<file path="config.mk">
export PLATFORM = asap7
export DESIGN_NAME = uart_tx_dev
export DESIGN_NICKNAME = d
export VERILOG_FILES = /design/src/rtl/uart_tx_dev.sv
export SDC_FILE = /design/constraint.sdc
export NUM_CORES = 1
export LEC_CHECK = 0
export ABC_AREA = 1
export BUFFER_PORTS_ARGS = -buffer_cell BUFx2_ASAP7_75t_R
export CAP_MARGIN = 15
export CORE_AREA = 0.5 0.5 16 16.2
export CORNER = BC
export CTS_CLUSTER_DIAMETER = 30
export DETAILED_ROUTE_END_ITERATION = 16
export DIE_AREA = 0 0 16.5 16.7
export PLACE_DENSITY = 0.55
export SLEW_MARGIN = 20
export SYNTH_ARGS = -nofsm -noshare
export SYNTH_HDL_FRONTEND = slang
export SYNTH_SLANG_ARGS = --single-unit
</file>
<file path="constraint.sdc">
# times in ps, capacitances in fF
create_clock -name clk -period 242 [get_ports clk]
set_input_delay 12.1 -clock clk [delete_from_list [all_inputs] [get_ports clk]]
set_output_delay 12.1 -clock clk [all_outputs]
set_load 3 [all_outputs]
</file>
<file path="src/rtl/uart_tx_dev.sv">
// Bridge-attached UART transmitter: byte FIFO drained as 8N1 frames on txd, with a "drained" level IRQ.
// Define UART_PARITY_EN to insert an even-parity bit between the data bits and the stop bit.
module uart_tx_dev #(
  parameter int unsigned BAUD_DIV = 868,
  parameter int unsigned FIFO_AW  = 3
) (
  input  logic        clk,
  input  logic        rst,
  input  logic        we_i,
  input  logic [1:0]  addr_i,
  input  logic [31:0] data_in,
  output logic [31:0] data_out,
  output logic        txd,
  output logic        IRQ
);

  localparam int unsigned DEPTH = 1 << FIFO_AW;
  localparam int unsigned CW    = FIFO_AW + 1;
  localparam int unsigned BW    = 16;
  localparam logic [BW-1:0] BAUD_LAST = BW'(BAUD_DIV - 1);
`ifdef UART_PARITY_EN
  localparam logic PAR_EN = 1'b1;
`else
  localparam logic PAR_EN = 1'b0;
`endif

  typedef enum logic [2:0] {
    S_IDLE   = 3'd0,
    S_START  = 3'd1,
    S_DATA   = 3'd2,
    S_PARITY = 3'd3,
    S_STOP   = 3'd4
  } state_t;

  state_t               r_state;
  state_t               w_state_nxt;
  logic [7:0]           r_mem [DEPTH];
  logic [FIFO_AW-1:0]   r_wptr;
  logic [FIFO_AW-1:0]   r_rptr;
  logic [CW-1:0]        r_count;
  logic [7:0]           r_shift;
  logic [2:0]           r_bit_idx;
  logic [BW-1:0]        r_baud;
  logic                 r_busy;
  logic                 r_irq_en;
  logic                 r_ovf;
  logic                 r_txd;
  logic                 r_irq;

  logic w_empty;
  logic w_full;
  logic w_tx_wr;
  logic w_st_wr;
  logic w_push;
  logic w_ovf_set;
  logic w_baud_end;
  logic w_pop;
  logic w_bit_step;
  logic w_busy_clr;
  logic w_txd_nxt;
  logic w_unused;

  assign w_empty    = (r_count == CW'(0));
  assign w_full     = (r_count == CW'(DEPTH));
  assign w_tx_wr    = we_i && (addr_i == 2'd0);
  assign w_st_wr    = we_i && (addr_i == 2'd1);
  assign w_push     = w_tx_wr && !w_full;
  assign w_ovf_set  = w_tx_wr && w_full;
  assign w_baud_end = (r_baud == BAUD_LAST);
  assign w_unused   = &{1'b0, data_in[31:8], data_in[2:0]};

  // FSM state register
  always_ff @(posedge clk) begin
    if (rst) r_state <= S_IDLE;
    else     r_state <= w_state_nxt;
  end

  // FSM next state
  always_comb begin
    w_state_nxt = r_state;
    case (r_state)
      S_IDLE:   if (!w_empty) w_state_nxt = S_START;
      S_START:  if (w_baud_end) w_state_nxt = S_DATA;
      S_DATA: begin
        if (w_baud_end && (r_bit_idx == 3'd7)) begin
`ifdef UART_PARITY_EN
          w_state_nxt = S_PARITY;
`else
          w_state_nxt = S_STOP;
`endif
        end
      end
      S_PARITY: if (w_baud_end) w_state_nxt = S_STOP;
      S_STOP:   if (w_baud_end) w_state_nxt = w_empty ? S_IDLE : S_START;
      default:  w_state_nxt = S_IDLE;
    endcase
  end

  // FSM outputs: FIFO pop, bit stepping, busy release and next line level
  always_comb begin
    w_pop      = 1'b0;
    w_bit_step = 1'b0;
    w_busy_clr = 1'b0;
    w_txd_nxt  = 1'b1;
    case (r_state)
      S_IDLE:   w_pop = !w_empty;
      S_START:  w_txd_nxt = 1'b0;
      S_DATA: begin
        w_txd_nxt  = r_shift[r_bit_idx];
        w_bit_step = w_baud_end;
      end
      S_PARITY: w_txd_nxt = ^r_shift;
      S_STOP: begin
        w_pop      = w_baud_end && !w_empty;
        w_busy_clr = w_baud_end && w_empty;
      end
      default:  w_txd_nxt = 1'b1;
    endcase
  end

  // FIFO storage; contents need no reset since occupancy gates every read
  always_ff @(posedge clk) begin
    if (w_push) r_mem[r_wptr] <= data_in[7:0];
  end

  always_ff @(posedge clk) begin
    if (rst) begin
      r_wptr  <= '0;
      r_rptr  <= '0;
      r_count <= '0;
    end else begin
      if (w_push) r_wptr <= r_wptr + FIFO_AW'(1);
      if (w_pop)  r_rptr <= r_rptr + FIFO_AW'(1);
      case ({w_push, w_pop})
        2'b10:   r_count <= r_count + CW'(1);
        2'b01:   r_count <= r_count - CW'(1);
        default: r_count <= r_count;
      endcase
    end
  end

  // Shifter, bit index and baud timing
  always_ff @(posedge clk) begin
    if (rst) begin
      r_shift   <= '0;
      r_bit_idx <= '0;
      r_baud    <= '0;
      r_busy    <= 1'b0;
      r_txd     <= 1'b1;
    end else begin
      if (w_pop) begin
        r_shift   <= r_mem[r_rptr];
        r_bit_idx <= '0;
      end else if (w_bit_step) begin
        r_bit_idx <= r_bit_idx + 3'd1;
      end
      if ((r_state == S_IDLE) || w_baud_end) r_baud <= '0;
      else                                  r_baud <= r_baud + BW'(1);
      if (w_pop)           r_busy <= 1'b1;
      else if (w_busy_clr) r_busy <= 1'b0;
      r_txd <= w_txd_nxt;
    end
  end

  // Control/status bits and the drained interrupt
  always_ff @(posedge clk) begin
    if (rst) begin
      r_irq_en <= 1'b0;
      r_ovf    <= 1'b0;
      r_irq    <= 1'b0;
    end else begin
      if (w_st_wr) r_irq_en <= data_in[3];
      if (w_ovf_set)                  r_ovf <= 1'b1;
      else if (w_st_wr && data_in[4]) r_ovf <= 1'b0;
      r_irq <= r_irq_en && w_empty && !r_busy;
    end
  end

  always_comb begin
    data_out = '0;
    case (addr_i)
      2'd1:    data_out = {26'b0, PAR_EN, r_ovf, r_irq_en, r_busy, w_full, w_empty};
      2'd2:    data_out = 32'(r_count);
      default: data_out = '0;
    endcase
  end

  assign txd = r_txd;
  assign IRQ = r_irq;

endmodule

</file>
==> results.md, run 1 <==
- CP Launch Type: flip-flop
- TritonCTS clock tree: built
- Hpwl dp: 966 µm
- Switching part of the total: 0.359
- Root buf cell: BUFx4
- Leak: 51.5 nW
- Top post-synthesis cells by area: DFFHQNx1 41%, AO21x1 14%, NOR2x1 9.6%, OA21x2 4.5%, BUFx2 3.7%
- Post-synth top area share: 0.409
- Initial Util: 0.322
- Combinational Power Share: 0.446
- Clk pwr share: 0.150
- Placed instance area: 81.5 µm²
- Worst Tran Pin Value: 105 ps
- Power share of the sequential group: 0.404
- Clock Latency Late Sink: 51 ps
- Number of synthesized register bits: 109
- Area of the multi-input gates: 39.0 µm²
- Wire length on M2: 597 µm
- Commonest cells in the netlist: 121 x AO21x1, 109 x DFFHQNx1, 85 x NOR2x1
- FF/Latch Area: 31.8 µm²
- Worst IR drop on VDD: 9.28 mV
- Worst endpoint required time: 285 ps
- Core ar.: 242 µm²
- Hold Worst Slack: 4.58 ps
- H-tree levels: 3
- RSZ-0062 raised after global routing: false
- Die area: 276 µm²
- Clk buf depth: 2
- Final wirelength: 1400 µm
- Layout cell share with drive strength beyond 1: 0.237
- Final Critical Period: 226 ps
- DR vias/cell: 6.48
- Status: completed
- Total grt overflow: 0
- Post-route ant nets: 0
- Clock Skew: 4.10 ps
- NumNets Final: 699
- Design Area, Final: 84.5 µm²
- Total GRT Usage: 0.0630
- Number of global-route vias before repair: 4685
- Setup bufs post-CTS: 0
- Max Clock Freq: 4.42 GHz
- Cell-internal power: 1.54 mW
- Largest net degree at the start of global routing: 18
- N_diodes: 0
- Port Buffers: 19
- Final Power: 2.40 mW
- CP Class: reg2reg
- CTS buffer count: 9
- Post_cts resized: 0
- # fillers: 1125
- Switching power: 0.863 mW
- Row cnt: 58
- Sequential-to-total area share from yosys stat: 0.409
- Asr flop ratio synth: 0
- DRT iter0 DRCs: 91
- First-pass GRT wire length: 2220 µm
- Routed WL per cell: 1.79 µm
- Final setup vio count: 0
- Total iterations of the first detailed-routing run: 2
- Top_reg_cell synth: DFFHQNx1
- Synth Instances: 618
- Hold Path Class: in2reg
- Cell taking the most area after synthesis: DFFHQNx1
- Die H: 16.7 µm
- Crit share post-route: 0.935
- Hold_buf cts: 19
- Final setup TNS: 0 ps
- Chip width: 16.5 µm
- Setup crit end kind: flip-flop
- Io pins: 71
- Vias: 5067
- Avg Cell Area, Syn: 0.126 µm²
- Highest metal used: M5
- Worst EP arrival: 269 ps
- Core Util, Final: 0.350
- Final hold violations: 0
- DRC viols: 0
- Yosys warns: 1
- Rel. slew slack: 0.673
- Max Cap Violations: 0
- Slew Viols, Final: 0
- Worst Path Max Fanout: 5
- CTS Sinks: 109
- Routed wl M3: 686 µm
- Gpl congestion: 0.540
- Pwr dens: 28400 nW/µm²
- Unique masters post-synth: 35
- Top-count cell post-synth: AO21x1
- Clk slew on worst S/H paths: 23 ps
- Mapped cell area: 77.8 µm²
- Routed wl M4: 80 µm
- Layout area overhead: 8.66%
==> final timing paths <==
path	startpoint	endpoint	slack, ps	depth (start not counted)
max	r_baud[12]$_SDFF_PP0_	r_count[2]$_SDFFE_PP0P_	16	12
min	we_i	r_irq_en$_SDFFE_PP0P_	5	4
max reg2reg	r_baud[12]$_SDFF_PP0_	r_count[2]$_SDFFE_PP0P_	16	12
min reg2reg	r_shift[4]$_SDFFE_PP0P_	r_shift[4]$_SDFFE_PP0P_	39	1
==> registers in the layout, indices dropped and copies added, names as in the netlist <==
| signal | flops |
|---|---|
| r_count | 4 |
| r_mem | 64 |
| r_baud | 16 |
| r_wptr | 3 |
| r_busy | 1 |
| IRQ | 1 |
| r_shift | 8 |
| r_irq_en | 1 |
| r_bit_idx | 3 |
| txd | 1 |
| r_state | 3 |
| r_ovf | 1 |
| r_rptr | 3 |
==> power by group through the flow <==
stage / clock network [mW] / registers, mW / logic, mW
floorplan: 0 / 0.992 / 0.936
global placement: 0 / 1.00 / 1.06
detailed placement: 0 / 1.00 / 1.07
CTS: 0.369 / 0.971 / 1.08
global route: 0.386 / 0.979 / 1.12
finish: 0.361 / 0.971 / 1.07
==> cell type report <==
class	instances	share of cell area
multi-input cells	392	0.461
flip-flops and latches	109	0.376
repair buffers	62	0.0583
well taps	116	0.0400
inverters	60	0.0314
clock buffers	12	0.0145
tie cells	27	0.0140
clock inverters	4	0.00448
==> through the flow <==
stage	setup WS, ps	std cells
global route	8.88	782
finish	15.7	782
CTS	15.0	782
detailed placement	12.1	747
global placement	15.1	747
floorplan	-13.0	644
==> placed cells by master, fill, tap and decap left out, types with 3 or more instances in the layout <==
master | netlist | routed
OAI21x1 | 16 | 16
BUFx4 | 0 | 9
BUFx3 | 12 | 23
AND2x2 | 11 | 11
BUFx2 | 40 | 39
OA21x2 | 34 | 34
NOR3x1 | 5 | 5
AO22x1 | 3 | 3
OA211x2 | 8 | 8
XOR2x2 | 9 | 9
NAND2x1 | 20 | 20
DFFHQNx1 | 109 | 107
NAND3x1 | 8 | 8
NAND2x2 | 4 | 4
AOI21x1 | 14 | 14
OR2x2 | 3 | 3
NOR2x2 | 3 | 3
AO21x1 | 121 | 121
AND4x1 | 4 | 4
NOR2x1 | 85 | 85
INVx1 | 59 | 58
TIELOx1 | 1 | 27
AO32x1 | 3 | 3
AND3x1 | 28 | 28
==> routing by layer <==
| layer | track usage | up-vias |
|---|---|---|
| M6 | 0 | 0 |
| M4 | 0.0167 | 45 |
| M5 | 0.0130 | 0 |
| M7 | 0 | - |
| M1 | - | 2081 |
| M2 | 0.151 | 2750 |
| M3 | 0.127 | 191 |
==> worst max-delay path: stages (launching register included) <==
cell	delay [ps]
DFFHQNx1	48
AND4x1	18
NAND2x1	15
INVx2	9
NAND2x2	13
AOI21x1	14
NAND2x2	15
INVx2	7
FAx1	16
XOR2x2	31
NAND2x1	8
OAI21x1	6
OA21x2	16
==> logic make-up after synthesis <==
family	synth area share
buf+inv	0.0913
compound gates	0.256
fa+ha+maj	0.00262
flops	0.409
other cells	0.000562
xor+xnor	0.0227
simple gates	0.218
(Power assumes the default switching activity.)
==> run 2: changes to the inputs <==
- CORE_AREA: 0.5 0.5 16 16.2 -> 0.5 0.5 12.9 13.1
- DIE_AREA: 0 0 16.5 16.7 -> 0 0 13.4 13.6
- PLACE_DENSITY: 0.55 -> 0.78
==> run 2 against run 1 <==
Effect of this change:
- power increased by 0.88%
- critical path depth unchanged
- sequential cell count is the same
- global-route usage increased by 3.0 points
- largest cell class unchanged
- largest power group unchanged
==> results.md, run 2 (synthesis gave the netlist of run 1 again) <==
- Status: completed
- Crit share post-route: 0.952 (+0.0166)
- DRC viols: 0 (unchanged)
- Largest regs: r_mem: 64 flops, r_baud: 16 flops, r_shift: 8 flops
- NumNets Final: 705 (+0.86%)
- Total grt overflow: 0 (unchanged)
- Crit. Startpoint: r_baud[15]$_SDFF_PP0_
- Min-delay src: rst
- Max Cap Violations: 0 (unchanged)
- Worst Tran Pin Value: 104 ps (-0.439 ps)
- Number of global-route vias before repair: 4857 (+3.7%)
- Max reg flops: 64 (unchanged)
- Largest net degree at the start of global routing: 19 (+1)
- Core ar.: 153 µm² (-37%)
- Reg2reg setup slack: 12 ps (-4 ps)
- Power share of the sequential group: 0.401 (-0.003)
- GR Util M4: 0.0233 (+0.00665)
- RSZ-0062 raised after global routing: false
- Gpl congestion: 0.548 (+1.6%)
- M3 usage: 0.196 (+0.0691)
- N_diodes: 0 (unchanged)
- Layout area overhead: 8.83%
- Clk slew on worst S/H paths: 23 ps (about the same)
- Die area: 182 µm² (-34%)
- Vias: 5178 (+2.2%)
- Switching power: 0.870 mW (+0.87%)
- Final wirelength: 1330 µm (-5.0%)
- TritonCTS clock tree: built
- Clk buf depth: 2 (unchanged)
- Total GRT Usage: 0.0931 (+0.0301)
- Total iterations of the first detailed-routing run: 4 (+2)
- Die H: 13.6 µm (-19%)
- Pwr dens: 28600 nW/µm² (+0.72%)
- Top Usage Layer GRT: M2
- CP Launch Type: flip-flop
- Worst r2r src: r_baud[15]$_SDFF_PP0_
- Leak: 52.4 nW (+1.8%)
- Combinational Power Share: 0.439 (-0.007)
- Setup WS pre-CTS: 8.16 ps (-3.94 ps)
- Hold Worst Slack: 4.04 ps (-0.548 ps)
- Non-Filler Instances: 764 (-2.3%)
- CTS Sinks: 109 (unchanged)
- Most common cell after layout, fill and taps aside: AO21x1
- Rel. slew slack: 0.675 (+0.00137)
- Worst hold path depth: 4 (unchanged)
- Clk pwr share: 0.160 (+0.010)
- Global Route M2 Usage: 0.208 (+0.0575)
- Hpwl dp: 928 µm (-3.9%)
- Critical R2R Capture: r_count[2]$_SDFFE_PP0P_
- Port Buffers: 19 (unchanged)
- Final Critical Period: 230 ps (+4.02 ps)
- Switching part of the total: 0.359 (about the same)
- Routed WL per cell: 1.74 µm (-2.8%)
- Row cnt: 46 (-21%)
- Worst Hold Path EP: r_state[1]$_SDFFE_PP0P_
- Worst EP arrival: 273 ps (+4 ps)
- Most flops, register: r_mem
- Setup ws final: 11.7 ps (-4.02 ps)
- CTS buffer count: 9 (unchanged)
- Io pins: 71 (unchanged)
- Setup crit end kind: flip-flop
- Post-route ant nets: 0 (unchanged)
- H-tree levels: 3 (unchanged)
- Layout cell share with drive strength beyond 1: 0.244 (+0.00681)
- DRT iter0 DRCs: 92 (+1.1%)
- Worst IR drop on VDD: 10.1 mV (+9.0%)
- CP Class: reg2reg
- Cell-internal power: 1.55 mW (+0.89%)
- DR vias/cell: 6.78 (+4.6%)
- Initial Util: 0.509 (+0.187)
- Slew Viols, Final: 0 (unchanged)
- Root buf cell: BUFx4
- Commonest non-fill, non-tap cells in the layout: 121 x AO21x1, 107 x DFFHQNx1, 85 x NOR2x1
- Max Clock Freq: 4.34 GHz (-1.7%)
- Worst endpoint required time: 285 ps (about the same)
- Post_cts resized: 0 (unchanged)
- Worst Reg-to-Reg Cells: 12 (unchanged)
- Dpl cells: 725 (-2.9%)
- Final Power: 2.42 mW (+0.88%)
- Worst Path Max Fanout: 5 (unchanged)
- Final setup vio count: 0 (unchanged)
- Hold Path Class: in2reg
- First-pass GRT wire length: 2190 µm (-1.7%)
- Clock Skew: 3.66 ps (-0.431 ps)
- Chip width: 13.4 µm (-19%)
- Clock Latency Late Sink: 51 ps (about the same)
- Final hold violations: 0 (unchanged)
==> run 2: cell count changes in the layout (fill, tap and decap cells not counted) <==
cell,delta
BUFx3,+7
BUFx12,+1
BUFx2,-1
BUFx4f,-1
BUFx6f,-1
CKINVDCx5p33,+1
==> run 2: power groups by stage <==
stage | combinational, mW | clock, mW | sequential (mW)
2_1_floorplan | 0.936 | 0 | 0.992
3_3_place_gp | 1.04 | 0 | 0.999
3_5_place_dp | 1.05 | 0 | 1.00
4_1_cts | 1.06 | 0.389 | 0.972
5_1_grt | 1.11 | 0.405 | 0.980
6_report | 1.07 | 0.387 | 0.973
==> run 2: worst max path at each step <==
| stage | endpoint | cells past startpoint |
|---|---|---|
| 2_1_floorplan | r_count[2]$_SDFFE_PP0P_ | 11 |
| 3_3_place_gp | r_count[2]$_SDFFE_PP0P_ | 11 |
| 3_5_place_dp | r_count[2]$_SDFFE_PP0P_ | 11 |
| 4_1_cts | r_count[2]$_SDFFE_PP0P_ | 11 |
| 5_1_grt | r_count[2]$_SDFFE_PP0P_ | 12 |
| 6_report | r_count[2]$_SDFFE_PP0P_ | 12 |
==> run 2: metrics by stage <==
step	utilization	TNS [ps]	cell area [µm²]
final	0.554	0	84.7
after global placement	0.529	0	81.0
after detailed placement	0.529	0	81.0
after global routing	0.554	0	84.7
after floorplan	-	-13.0	79.1
after CTS	0.551	0	84.3
==> run 2: routing by layer <==
metal	wire length [µm]	part of all wire	vias to the layer above
M1	-	-	2093
M2	507	0.38	2788
M3	680	0.51	248
M4	97	0.073	49
M5	41	0.031	0
M6	0	0	0
M7	0	0	-
==> run 2: critical path, stage by stage (launching register included) <==
cell      delay (ps)
DFFHQNx1          47
AND4x1            17
NAND2x1           15
INVx2              9
NAND2x2           13
AOI21x1           13
NAND2x2           19
INVx2              8
FAx1              17
XOR2x2            32
NAND2x1            9
OAI21x1            6
OA21x2            16
==> run 2: layout make-up <==
type / instances / area (µm²)
inverter: 60 / 2.65
tap: 92 / 2.68
tie: 27 / 1.18
clock inverter: 5 / 0.700
fill: 789 / 68.2
multi-input combinational: 392 / 39.0
clock buffer: 11 / 1.27
sequential: 109 / 31.8
timing repair buffer: 68 / 5.39
==> run 2: what timing repair did <==
action                                  CTS  global route
setup buffers                             0             4
endpoints found under the setup margin    0             1
endpoints found under the hold margin    72             0
hold buffers                             19             0
